File: src/rtl/sw_pkg.sv
// Shared Smith-Waterman definitions: symbol encoding and feeder state encoding.
// Imported by the feeder, the PEs and the result collector.
package sw_pkg;

    typedef logic [1:0] sym_t;

    localparam sym_t SYM_A = 2'b00;
    localparam sym_t SYM_C = 2'b01;
    localparam sym_t SYM_G = 2'b10;
    localparam sym_t SYM_T = 2'b11;

    typedef enum logic [2:0] {
        ST_IDLE   = 3'd0,
        ST_LOAD   = 3'd1,
        ST_SEND_S = 3'd2,
        ST_STREAM = 3'd3,
        ST_FLUSH  = 3'd4
    } feeder_state_t;

endpackage

File: src/rtl/sw_read_buffer.sv
// Small register file holding one read (NUM_PE symbols).
// Synchronous write, combinational read; the caller does any address reversal.
module sw_read_buffer
    import sw_pkg::*;
#(
    parameter int NUM_PE = 6,
    parameter int AW     = 8
) (
    input  logic          clk,
    input  logic          wr_en,
    input  logic [AW-1:0] wr_addr,
    input  logic [1:0]    wr_data,
    input  logic [AW-1:0] rd_addr,
    output logic [1:0]    rd_data
);

    sym_t r_mem [NUM_PE];

    always_ff @(posedge clk) begin
        for (int i = 0; i < NUM_PE; i++) begin
            if (wr_en && (wr_addr == AW'(i))) begin
                r_mem[i] <= wr_data;
            end
        end
    end

    // Explicit decode keeps out-of-range addresses harmless (they read as A).
    always_comb begin
        rd_data = SYM_A;
        for (int i = 0; i < NUM_PE; i++) begin
            if (rd_addr == AW'(i)) begin
                rd_data = r_mem[i];
            end
        end
    end

endmodule

File: src/rtl/sw_array_feeder.sv
// Feeds PE 0 of the systolic array: loads a read, shifts it in with store_S,
// streams reference symbols with init, then drains the chain and pulses done.
module sw_array_feeder
    import sw_pkg::*;
#(
    parameter int NUM_PE    = 6,
    parameter int CNT_WIDTH = 8
) (
    input  logic       clk,
    input  logic       rst,
    input  logic       start,
    input  logic       stall_in,
    input  logic [1:0] read_sym,
    input  logic       read_valid,
    output logic       read_ready,
    input  logic [1:0] ref_sym,
    input  logic       ref_valid,
    input  logic       ref_last,
    output logic       ref_ready,
    output logic [1:0] S_out,
    output logic       store_S_out,
    output logic [1:0] T_out,
    output logic       init_out,
    output logic       pe_stall,
    output logic       busy,
    output logic       done
);

    localparam logic [CNT_WIDTH-1:0] C_LAST      = CNT_WIDTH'(NUM_PE - 1);
    localparam logic [CNT_WIDTH-1:0] C_FLUSH_END = CNT_WIDTH'(NUM_PE);
    localparam logic [CNT_WIDTH-1:0] C_ONE       = CNT_WIDTH'(1);

    feeder_state_t        r_state, w_state_next;
    logic [CNT_WIDTH-1:0] r_cnt, w_cnt_next;
    sym_t                 r_s, w_s_next;
    logic                 r_store, w_store_next;
    sym_t                 r_t, w_t_next;
    logic                 r_init, w_init_next;
    logic                 r_done, w_done_next;
    logic                 r_busy, w_busy_next;

    logic                 w_read_fire;
    logic                 w_ref_fire;
    logic [CNT_WIDTH-1:0] w_rd_addr;
    sym_t                 w_rd_data;

    assign read_ready  = (r_state == ST_LOAD) && !stall_in;
    assign ref_ready   = (r_state == ST_STREAM) && !stall_in;
    assign pe_stall    = stall_in || ((r_state == ST_STREAM) && !ref_valid);
    assign w_read_fire = read_ready && read_valid;
    assign w_ref_fire  = ref_ready && ref_valid;

    // Send cycle k already shows slot NUM_PE-1-k; this edge loads slot NUM_PE-2-k.
    assign w_rd_addr = (r_cnt < C_LAST) ? (C_LAST - r_cnt - C_ONE) : '0;

    sw_read_buffer #(
        .NUM_PE (NUM_PE),
        .AW     (CNT_WIDTH)
    ) u_read_buffer (
        .clk     (clk),
        .wr_en   (w_read_fire),
        .wr_addr (r_cnt),
        .wr_data (read_sym),
        .rd_addr (w_rd_addr),
        .rd_data (w_rd_data)
    );

    always_comb begin
        w_state_next = r_state;
        w_cnt_next   = r_cnt;
        w_s_next     = r_s;
        w_store_next = r_store;
        w_t_next     = r_t;
        w_init_next  = r_init;
        w_done_next  = r_done;
        w_busy_next  = r_busy;
        if (!stall_in) begin
            unique case (r_state)
                ST_IDLE: begin
                    if (start) begin
                        w_state_next = ST_LOAD;
                        w_cnt_next   = '0;
                        w_busy_next  = 1'b1;
                    end
                end
                ST_LOAD: begin
                    if (w_read_fire) begin
                        if (r_cnt == C_LAST) begin
                            // Last symbol is still being written, so bypass it.
                            w_state_next = ST_SEND_S;
                            w_cnt_next   = '0;
                            w_s_next     = read_sym;
                            w_store_next = 1'b1;
                        end else begin
                            w_cnt_next = r_cnt + C_ONE;
                        end
                    end
                end
                ST_SEND_S: begin
                    if (r_cnt == C_LAST) begin
                        w_state_next = ST_STREAM;
                        w_cnt_next   = '0;
                        w_s_next     = SYM_A;
                        w_store_next = 1'b0;
                    end else begin
                        w_s_next   = w_rd_data;
                        w_cnt_next = r_cnt + C_ONE;
                    end
                end
                ST_STREAM: begin
                    if (w_ref_fire) begin
                        w_t_next    = ref_sym;
                        w_init_next = 1'b1;
                        if (ref_last) begin
                            w_state_next = ST_FLUSH;
                            w_cnt_next   = '0;
                        end
                    end
                end
                ST_FLUSH: begin
                    // One extra cycle after the done pulse so busy drops right after it.
                    if (r_cnt == C_FLUSH_END) begin
                        w_state_next = ST_IDLE;
                        w_cnt_next   = '0;
                        w_done_next  = 1'b0;
                        w_busy_next  = 1'b0;
                    end else begin
                        w_t_next    = SYM_A;
                        w_init_next = 1'b0;
                        w_done_next = (r_cnt == C_LAST);
                        w_cnt_next  = r_cnt + C_ONE;
                    end
                end
                default: begin
                    w_state_next = ST_IDLE;
                    w_cnt_next   = '0;
                    w_busy_next  = 1'b0;
                end
            endcase
        end
    end

    always_ff @(posedge clk) begin
        if (rst) begin
            r_state <= ST_IDLE;
            r_cnt   <= '0;
            r_s     <= SYM_A;
            r_store <= 1'b0;
            r_t     <= SYM_A;
            r_init  <= 1'b0;
            r_done  <= 1'b0;
            r_busy  <= 1'b0;
        end else begin
            r_state <= w_state_next;
            r_cnt   <= w_cnt_next;
            r_s     <= w_s_next;
            r_store <= w_store_next;
            r_t     <= w_t_next;
            r_init  <= w_init_next;
            r_done  <= w_done_next;
            r_busy  <= w_busy_next;
        end
    end

    assign S_out       = r_s;
    assign store_S_out = r_store;
    assign T_out       = r_t;
    assign init_out    = r_init;
    assign done        = r_done;
    assign busy        = r_busy;

endmodule

File: config.mk
export PLATFORM = ihp-sg13g2
export DESIGN_NAME = sw_array_feeder
export DESIGN_NICKNAME = d
export VERILOG_FILES = /design/src/rtl/sw_pkg.sv /design/src/rtl/sw_read_buffer.sv /design/src/rtl/sw_array_feeder.sv
export SDC_FILE = /design/constraint.sdc
export NUM_CORES = 1
export LEC_CHECK = 0
export BUFFER_PORTS_ARGS = -buffer_cell sg13g2_buf_2
export CORE_MARGIN = 20
export CORE_UTILIZATION = 45
export DETAILED_ROUTE_END_ITERATION = 12
export PLACE_DENSITY = 0.65
export SKIP_LAST_GASP = 1
export SLEW_MARGIN = 15
export SYNTH_ARGS = -nofsm -noshare
export SYNTH_HDL_FRONTEND = slang
export SYNTH_SLANG_ARGS = --single-unit
export TNS_END_PERCENT = 5
File: constraint.sdc
create_clock -name clk -period 1.3 [get_ports clk]
set_input_delay 0.065 -clock clk [delete_from_list [all_inputs] [get_ports clk]]
set_output_delay 0.065 -clock clk [all_outputs]
set_load 0.05 [all_outputs]
==> results of run 1 <==
-- state kept, by name, summed over array words and instances, names as in the netlist --
name,flops
S_out,2
u_read_buffer.r_mem,10
busy,1
init_out,1
r_state,3
T_out,2
r_cnt,8
store_S_out,1
done,1
-- report_power, final --
group | internal [mW] | switching [mW]
Sequential | 1.25 | 0.0121
Clock | 0.259 | 0.205
Combinational | 0.0634 | 0.0878
Total | 1.57 | 0.305
-- what timing repair did --
| action | 4_1_cts | 5_1_grt |
|---|---|---|
| hold buffers | 0 | 0 |
| hold endpoints to repair | 0 | 0 |
| setup buffers | 3 | 4 |
| gates resized for setup | 3 | 0 |
| setup endpoints to repair | 9 | 25 |
| pin swaps | 4 | 5 |
-- cell usage in the layout, fill, tap and decap left out, drive strengths merged, types with 2 or more instances in the layout --
master and n:
nand4 7, buf 61, nand2 14, nand3b 7
or3 4, and2 5, nand3 7, inv 15
xnor2 2, nor4 7, nor2b 6, nor3 2
tiehi 29, o21ai 16, nand2b 3, a221oi 4
and4 3, a22oi 2, dfrbpq 29, mux2 13
and3 2, or2 2, a21oi 20, nor2 8
mux4 2
-- cell type report --
| class | count | share of cell area |
|---|---|---|
| tie | 29 | 0.0548 |
| clock buffer | 9 | 0.0340 |
| clock inverter | 3 | 0.00425 |
| sequential | 29 | 0.371 |
| inverter | 12 | 0.0184 |
| multi-input combinational | 138 | 0.408 |
| timing repair buffer | 52 | 0.110 |
-- logic make-up (layout without fill, tap and decap cells) --
kind of cell              count (synthesis)  in the layout
and+or+nand+nor                          77             77
xor gates and xnor gates                  3              3
DFF                                      29             29
AOI/OAI and AO/OA                        43             43
muxes                                    15             15
buffers and inverters                    23             76
other                                     1             29
-- per-layer routing --
metal   vias up  GRT usage  share of wire
Metal1      843          -              -
Metal4        0    0.00243          0.031
Metal5        -          0              0
Metal3       26     0.0898           0.44
Metal2      693      0.139           0.53
-- critical path: cells and delay by family (launching register included) --
family | cells | cell delay (ns)
and+or+nand+nor | 3 | 0.53
AOI/OAI and AO/OA | 2 | 0.34
DFF | 1 | 0.20
buffers and inverters | 1 | 0.15
-- stage by stage --
step	TNS (ns)	std cells	total power, mW
floorplan	0	219	1.37
global placement	-0.0111	253	1.42
detailed placement	-0.0453	253	1.42
CTS	0	268	1.89
global route	-1.09	272	1.96
finish	-0.157	272	1.88
-- how the worst max path moves through the flow --
stage | endpoint | startpoint
after floorplan | r_cnt[5]$_SDFFE_PP0P_ | r_state[0]$_SDFFE_PP0P_
after global placement | r_state[0]$_SDFFE_PP0P_ | r_cnt[5]$_SDFFE_PP0P_
after detailed placement | r_state[0]$_SDFFE_PP0P_ | r_cnt[7]$_SDFFE_PP0P_
after CTS | r_state[0]$_SDFFE_PP0P_ | r_cnt[4]$_SDFFE_PP0P_
after global routing | r_state[0]$_SDFFE_PP0P_ | r_cnt[5]$_SDFFE_PP0P_
final | r_state[0]$_SDFFE_PP0P_ | r_cnt[5]$_SDFFE_PP0P_
==> flow_metrics.env, run 1 <==
export IMPL_finalHoldViolations=0
export IMPL_drt_iter0_drc=66
export IMPL_grt_max_degree=9
export IMPL_critPathKind="reg -> reg"
export IMPL_cts_htree_levels=3
export IMPL_cts_made_buffers=9
export IMPL_synth_comb_area_leader="simple AND/OR/NAND/NOR gates"
export IMPL_hold_depth=3
export IMPL_fanout_violations=0
export IMPL_vias_per_cell=5.74
export IMPL_min_to="busy$_SDFFE_PP0P_"
export IMPL_core_um2=6630
export IMPL_end_kind="flop"
export IMPL_antenna_found_initial=0
export IMPL_power_density_nw_per_um2=489
export IMPL_timing_final_crit_share=1.04
export IMPL_cts_sinks=29
export IMPL_required_ns=1.38
export IMPL_finalInstanceArea_um2=3840
export IMPL_gp_congestion=0.513
export IMPL_path_cells="nor4_2, nand4_1, a221oi_1, buf_2, nand3_1, o21ai_1"
export IMPL_tightest_slew_ns=0.314
export IMPL_setup_viol=5
export IMPL_dr_pass1_iters=4
export IMPL_metal2_length_um=3090
export IMPL_slew_limit_headroom=0.875
export IMPL_vias=1562
export IMPL_tritoncts="done"
export IMPL_violations="negative setup slack"
export IMPL_synthDistinctLibCells=33
export IMPL_clock_fmax_ghz=0.740
export IMPL_finClkSkew_ns=0.00581
export IMPL_cts_buffer_depth=2
export IMPL_startpoint_type="flop"
export IMPL_syn2layout_area_growth_pct=21.5
export IMPL_crit_slowest_cell="nor4_2"
export IMPL_dp_hpwl_um=4650
export IMPL_grt_pass1_vias=1589
export IMPL_synth_commonest_cells="29 x dfrbpq_1, 19 x a21oi_1, 16 x o21ai_1"
export IMPL_period_minus_slack_ns=1.35
export IMPL_synth_top_cell_area_share=0.449
export IMPL_worst_r2r_path_depth=6
export IMPL_rows=21
export IMPL_reg2reg_to="r_state[0]$_SDFFE_PP0P_"
export IMPL_yosys_cell_count_top_type="dfrbpq_1"
export IMPL_worstPathArrival_ns=1.43
export IMPL_n_fill_cell=360
export IMPL_drv_slew=0
export IMPL_clk_latency_ns=0.22
export IMPL_syn_area_um2=3160
export IMPL_drc=0
export IMPL_peakVddDrop_v=0.00334
export IMPL_critPathMaxFanout=4
export IMPL_synth_warnings=1
export IMPL_drive_above_1_share=0.151
export IMPL_synth_cells=191
export IMPL_worstHoldPathType="in -> reg"
export IMPL_dieHeight_um=124
export IMPL_crit_path_max_incr_delay_ns=0.23
export IMPL_postLayoutCoreUtil=0.579
export IMPL_synthSimpleGateAreaFrac=0.248
export IMPL_wire_per_inst_um=21.4
export IMPL_grt_overflow=0
export IMPL_multiInputGateArea_um2=1570
export IMPL_syn_area_per_cell_um2=16.5
export IMPL_ios=22
export IMPL_n_antenna_cell=0
export IMPL_fin_ws_ns=-0.0516
export IMPL_taps=0
export IMPL_rsz0062_at_grt="true"
export IMPL_dieArea_um2=15300
export IMPL_timing_rr_start="r_cnt[5]$_SDFFE_PP0P_"
export IMPL_leakagePower_nw=191
export IMPL_regArea_um2=1420
export IMPL_floorplan_initialDensity=0.477
export IMPL_wl_um=5830
export IMPL_ant_nets=0
export IMPL_hold_worst_slack_ns=0.0432
export IMPL_drv_cap=0
export IMPL_ys_flop_type="dfrbpq_1"
export IMPL_ys_seq_area_frac=0.449
export IMPL_dr_wl_metal3_um=2560
export IMPL_routed_wl_metal4_um=181
export IMPL_cts_clk_slew_worst_paths_ns=0.04
export IMPL_synth_compound_gate_area_share=0.134
export IMPL_pre_cts_ws_ns=-0.0368
export IMPL_synth_top_cell_by_area="dfrbpq_1"
export IMPL_yosys_area_share_xor_xnor=0.0138
export IMPL_grt_pass1_wl_um=9620
export IMPL_muxShareOfSynthArea=0.0987
export IMPL_rrSetupSlack_ns=-0.05
export IMPL_die_w_um=124
export IMPL_placed_cell_area_um2=3630
export IMPL_fin_nets=282
export IMPL_root_buffer="buf_4"
export IMPL_grt_usage=0.0561
export IMPL_hp_start="start"
export IMPL_run_status="finished with violations"
export IMPL_port_buffers=21
export IMPL_ys_seq_elements=29
export IMPL_netlist_top_cells_area="dfrbpq_1 45%, mux2_1 7.5%, a21oi_1 5.5%"
No activity file was read; power rests on OpenSTA's default activity.
==> run 2: changes to the inputs <==
--- a/config.mk
+++ b/config.mk
@@ -6,10 +6,13 @@
 export NUM_CORES = 1
 export LEC_CHECK = 0
 export BUFFER_PORTS_ARGS = -buffer_cell sg13g2_buf_2
+export CELL_PAD_IN_SITES_DETAIL_PLACEMENT = 0
+export CELL_PAD_IN_SITES_GLOBAL_PLACEMENT = 1
 export CORE_MARGIN = 20
 export CORE_UTILIZATION = 45
 export DETAILED_ROUTE_END_ITERATION = 12
-export PLACE_DENSITY = 0.65
+export PLACE_DENSITY = 0.77
+export SKIP_CTS_REPAIR_TIMING = 1
 export SKIP_LAST_GASP = 1
 export SLEW_MARGIN = 15
 export SYNTH_ARGS = -nofsm -noshare
==> flow_metrics.env, run 2 (synthesis results as in run 1) <==
export IMPL_grt_max_degree=9
export IMPL_slew_limit_headroom=0.891
export IMPL_clk_latency_ns=0.22
export IMPL_top_register="u_read_buffer.r_mem"
export IMPL_drv_slew=0
export IMPL_drive_above_1_share=0.156
export IMPL_period_minus_slack_ns=1.28
export IMPL_vias_per_cell=5.84
export IMPL_cts_buffer_depth=2
export IMPL_power_frac_comb=0.082
export IMPL_rsz0062_at_grt="true"
export IMPL_cts_sinks=29
export IMPL_tightest_slew_ns=0.274
export IMPL_critPathKind="reg -> reg"
export IMPL_antenna_found_initial=0
export IMPL_ios=22
export IMPL_fin_nets=280
export IMPL_critPathMaxFanout=5
export IMPL_finalHoldViolations=0
export IMPL_root_buffer="buf_4"
export IMPL_tritoncts="done"
export IMPL_grt_overflow=0
export IMPL_fanout_violations=0
export IMPL_rows=21
export IMPL_drt_iter0_drc=97
export IMPL_finalInstanceArea_um2=3830
export IMPL_top_layer="Metal4"
export IMPL_seqPwrFrac=0.663
export IMPL_peakVddDrop_v=0.00336
export IMPL_clock_fmax_ghz=0.783
export IMPL_vias=1577
export IMPL_pwr_share_clk=0.256
export IMPL_cts_clk_slew_worst_paths_ns=0.04
export IMPL_n_fill_cell=390
export IMPL_dieArea_um2=15300
export IMPL_fin_cells=270
export IMPL_drc=0
export IMPL_floorplan_initialDensity=0.477
export IMPL_wire_per_inst_um=23.1
export IMPL_worstHoldPathType="in -> reg"
export IMPL_grt_pass1_wl_um=9910
export IMPL_metal2_length_um=3410
export IMPL_timing_final_crit_share=0.983
export IMPL_end_kind="flop"
export IMPL_dr_pass1_iters=4
export IMPL_postLayoutCoreUtil=0.577
export IMPL_worstPathArrival_ns=1.38
export IMPL_drv_cap=0
export IMPL_grt_usage=0.0577
export IMPL_syn2layout_area_growth_pct=21.1
export IMPL_die_w_um=124
export IMPL_placedCellCount=251
export IMPL_port_buffers=21
export IMPL_grt_pass1_vias=1625
export IMPL_reg_top3="u_read_buffer.r_mem (10), r_cnt (8), r_state (3)"
export IMPL_layout_common_cells="29 x dfrbpq_1, 29 x tiehi, 26 x buf_2"
export IMPL_dp_hpwl_um=4870
export IMPL_placed_cell_area_um2=3620
export IMPL_switching_share=0.173
export IMPL_power_density_nw_per_um2=497
export IMPL_dr_wl_metal3_um=2730
export IMPL_startpoint_type="flop"
export IMPL_gp_congestion=0.521
export IMPL_run_status="completed"
export IMPL_dieHeight_um=124
export IMPL_leakagePower_nw=186
export IMPL_finClkSkew_ns=0.00939
export IMPL_largest_reg_flops=10
export IMPL_cts_made_buffers=9
export IMPL_n_antenna_cell=0
export IMPL_taps=0
export IMPL_required_ns=1.40
export IMPL_wl_um=6240
export IMPL_setup_viol=0
export IMPL_routed_wl_metal4_um=92
export IMPL_core_um2=6630
export IMPL_internal_power_mw=1.57
export IMPL_hold_depth=3
export IMPL_worst_r2r_path_depth=7
export IMPL_cts_htree_levels=3
export IMPL_ant_nets=0
export IMPL_p_switching_uw=328
run 2: power groups by stage:
stage                     combinational [mW]  sequential [mW]  clock (mW)
final                                  0.155             1.26       0.486
after global routing                   0.170             1.26       0.542
after CTS                              0.147             1.26       0.508
after detailed placement               0.146             1.28           0
after global placement                 0.143             1.27           0
after floorplan                       0.0995             1.27           0
run 2: per-layer routing:
metal | track usage | vias to the layer above
Metal1 | - | 842
Metal2 | 0.143 | 706
Metal3 | 0.0937 | 29
Metal4 | 0 | 0
Metal5 | 0 | -
run 2: worst max-delay path, cell delays in order, from the launching register on:
cell,delay [ns]
dfrbpq_1,0.20
nor4_2,0.22
nand4_1,0.19
a221oi_1,0.21
buf_2,0.15
buf_1,0.08
nand2b_1,0.06
a21oi_1,0.06
run 2: final timing paths:
path	from	end	slack [ns]
setup / recovery	r_cnt[7]$_SDFFE_PP0P_	r_state[1]$_SDFFE_PP0P_	0.02
hold / removal	start	busy$_SDFFE_PP0P_	0.05
setup reg to reg	r_cnt[7]$_SDFFE_PP0P_	r_state[1]$_SDFFE_PP0P_	0.02
hold reg to reg	done$_SDFFE_PP0P_	done$_SDFFE_PP0P_	0.32
run 2: area by class of cell:
type	instances	area, um2	area share
Clock buffer	9	131	0.0341
Tie cell	29	210	0.0550
Clock inverter	3	16.3	0.00427
Inverter	12	70.8	0.0185
Sequential cell	29	1420	0.371
Timing Repair Buffer	50	410	0.107
Multi-Input combinational cell	138	1570	0.410
run 2: per-stage QoR:
stage	setup slack, ns	hold slack (ns)	total power, mW	setup TNS, ns
finish	0.0224	0.0452	1.90	0
global route	-0.0521	0.0380	1.97	-0.347
CTS	-0.0162	0.0384	1.92	-0.0513
detailed placement	0.00385	0.279	1.42	0
global placement	0.0272	0.261	1.42	0
floorplan	0.0705	0.180	1.37	0
==> run 3: changes to the inputs <==
--- a/config.mk
+++ b/config.mk
@@ -6,12 +6,13 @@
 export NUM_CORES = 1
 export LEC_CHECK = 0
 export BUFFER_PORTS_ARGS = -buffer_cell sg13g2_buf_2
+export CAP_MARGIN = 20
 export CELL_PAD_IN_SITES_DETAIL_PLACEMENT = 0
 export CELL_PAD_IN_SITES_GLOBAL_PLACEMENT = 1
 export CORE_MARGIN = 20
-export CORE_UTILIZATION = 45
+export CORE_UTILIZATION = 40
 export DETAILED_ROUTE_END_ITERATION = 12
-export PLACE_DENSITY = 0.77
+export PLACE_DENSITY = 0.69
 export SKIP_CTS_REPAIR_TIMING = 1
 export SKIP_LAST_GASP = 1
 export SLEW_MARGIN = 15
==> flow_metrics.env, run 3 (synthesis results as in run 1) <==
export IMPL_run_status="finished with violations"
export IMPL_violations="negative setup slack"
export IMPL_pwr_share_clk=0.253
export IMPL_final_common_cell="tiehi"
export IMPL_reg2reg_to="r_state[2]$_SDFFE_PP0P_"
export IMPL_ant_nets=0
export IMPL_drc=0
export IMPL_drv_slew=0
export IMPL_rrSetupSlack_ns=-0.003
export IMPL_crit_top_cell="buf_1"
export IMPL_startpoint_type="flop"
export IMPL_critPathKind="reg -> reg"
export IMPL_n_antenna_cell=0
export IMPL_tightest_slew_ns=0.284
export IMPL_core_um2=7340
export IMPL_required_ns=1.40
export IMPL_p_switching_uw=318
export IMPL_grt_usage=0.0543
export IMPL_slew_limit_headroom=0.887
export IMPL_cts_buffer_depth=2
export IMPL_tritoncts="done"
export IMPL_clock_fmax_ghz=0.767
export IMPL_crit_path_max_incr_delay_ns=0.22
export IMPL_peakVddDrop_v=0.00406
export IMPL_fin_cells=269
export IMPL_power_total_mw=1.89
export IMPL_postLayoutCoreUtil=0.519
export IMPL_vias=1576
export IMPL_die_w_um=129
export IMPL_switching_share=0.168
export IMPL_gp_congestion=0.498
export IMPL_timing_final_crit_share=1.00
export IMPL_vias_per_cell=5.86
export IMPL_timing_rr_start="r_cnt[7]$_SDFFE_PP0P_"
export IMPL_largest_reg_flops=10
export IMPL_grt_pass1_vias=1590
export IMPL_startpoint="r_cnt[7]$_SDFFE_PP0P_"
export IMPL_layout_common_cells="29 x tiehi, 27 x dfrbpq_1, 27 x buf_1"
export IMPL_hold_depth=2
export IMPL_cts_sinks=29
export IMPL_drv_cap=0
export IMPL_fin_nets=279
export IMPL_grt_pass1_wl_um=9800
export IMPL_cts_clk_slew_worst_paths_ns=0.04
export IMPL_cts_made_buffers=9
export IMPL_end_kind="flop"
export IMPL_min_to="r_state[2]$_SDFFE_PP0P_"
export IMPL_placedCellCount=252
export IMPL_drt_iter0_drc=132
export IMPL_worst_r2r_path_depth=7
export IMPL_dp_hpwl_um=4750
export IMPL_fanout_violations=0
export IMPL_power_frac_comb=0.079
export IMPL_cts_htree_levels=3
export IMPL_syn2layout_area_growth_pct=20.6
export IMPL_crit_slowest_cell="nor4_2"
export IMPL_seqPwrFrac=0.668
export IMPL_power_density_nw_per_um2=495
export IMPL_ios=22
export IMPL_tns_ns=-0.00519
export IMPL_antenna_found_initial=0
export IMPL_dieArea_um2=16600
export IMPL_port_buffers=21
export IMPL_rows=22
export IMPL_dieHeight_um=129
export IMPL_setup_viol=2
export IMPL_leakagePower_nw=234
export IMPL_taps=0
export IMPL_rsz0062_at_grt="true"
export IMPL_grt_max_degree=9
export IMPL_floorplan_initialDensity=0.430
export IMPL_period_minus_slack_ns=1.30
export IMPL_reg_top3="u_read_buffer.r_mem (10), r_cnt (8), r_state (3)"
export IMPL_hold_worst_slack_ns=0.0339
export IMPL_drive_above_1_share=0.145
export IMPL_fin_ws_ns=-0.00313
export IMPL_worstHoldPathType="in -> reg"
export IMPL_root_buffer="buf_4"
export IMPL_finClkSkew_ns=0.00663
export IMPL_internal_power_mw=1.57
export IMPL_wl_um=5940
export IMPL_worstPathArrival_ns=1.40
export IMPL_critPathMaxFanout=4
export IMPL_wire_per_inst_um=22.1
export IMPL_path_cells="nor4_2, nand4_1, a221oi_1, buf_1, buf_1, nand3_1, a21oi_1"
export IMPL_clk_latency_ns=0.22
export IMPL_top_register="u_read_buffer.r_mem"
export IMPL_dr_pass1_iters=4
export IMPL_finalHoldViolations=0
export IMPL_grt_overflow=0
export IMPL_n_fill_cell=442
export IMPL_hp_start="rst"
[run 3: changes by cell type in the layout (fill, tap and decap cells not counted)]
cell / before / now
buf_1: 24 / 27
a21oi_2: 2 / 1
buf_2: 26 / 22
dfrbpq_1: 29 / 27
a21oi_1: 18 / 19
dfrbpq_2: 0 / 2
[run 3: per-layer routing]
metal   wire [um]  vias up  share of wire  track usage
Metal1          -      838              -            -
Metal2       3170      698           0.53        0.142
Metal3       2580       40           0.43       0.0826
Metal4        192        0          0.032            0
Metal5          0        -              0            0
[run 3: how the worst max path moves through the flow]
stage | endpoint | slack [ns] | cells after the start
after CTS | r_state[0]$_SDFFE_PP0P_ | -0.09 | 6
after global placement | r_state[0]$_SDFFE_PP0P_ | -0.07 | 6
after detailed placement | r_state[0]$_SDFFE_PP0P_ | -0.08 | 6
after floorplan | r_cnt[5]$_SDFFE_PP0P_ | 0.07 | 8
final | r_state[2]$_SDFFE_PP0P_ | -0.003 | 7
after global routing | r_state[2]$_SDFFE_PP0P_ | -0.13 | 7
[run 3: per-stage QoR]
step                      setup slack, ns  instance area (um2)
after CTS                         -0.0869                 3770
after global placement            -0.0694                 3620
after floorplan                    0.0705                 3360
after detailed placement          -0.0759                 3620
after global routing               -0.127                 3810
final                            -0.00313                 3810
[run 3: power groups by stage]
| stage | clock network [mW] | registers [mW] | logic, mW |
|---|---|---|---|
| floorplan | 0 | 1.27 | 0.0995 |
| global placement | 0 | 1.27 | 0.143 |
| detailed placement | 0 | 1.27 | 0.146 |
| CTS | 0.494 | 1.26 | 0.147 |
| global route | 0.533 | 1.26 | 0.166 |
| finish | 0.478 | 1.26 | 0.150 |
[run 3: layout make-up]
class	instances	area, um2	share of cell area
clock buffer	9	131	0.0343
clock inverter	3	16.3	0.00428
inverter	12	70.8	0.0186
multi-input combinational	138	1560	0.410
sequential	29	1420	0.374
tie	29	210	0.0552
timing repair buffer	49	396	0.104
[run 3: worst max-delay path, delay by kind of cell (launching register included)]
family | cells | cell delay (ns)
DFF | 1 | 0.20
and+or+nand+nor | 3 | 0.50
buffers and inverters | 2 | 0.20
AOI/OAI and AO/OA | 2 | 0.28
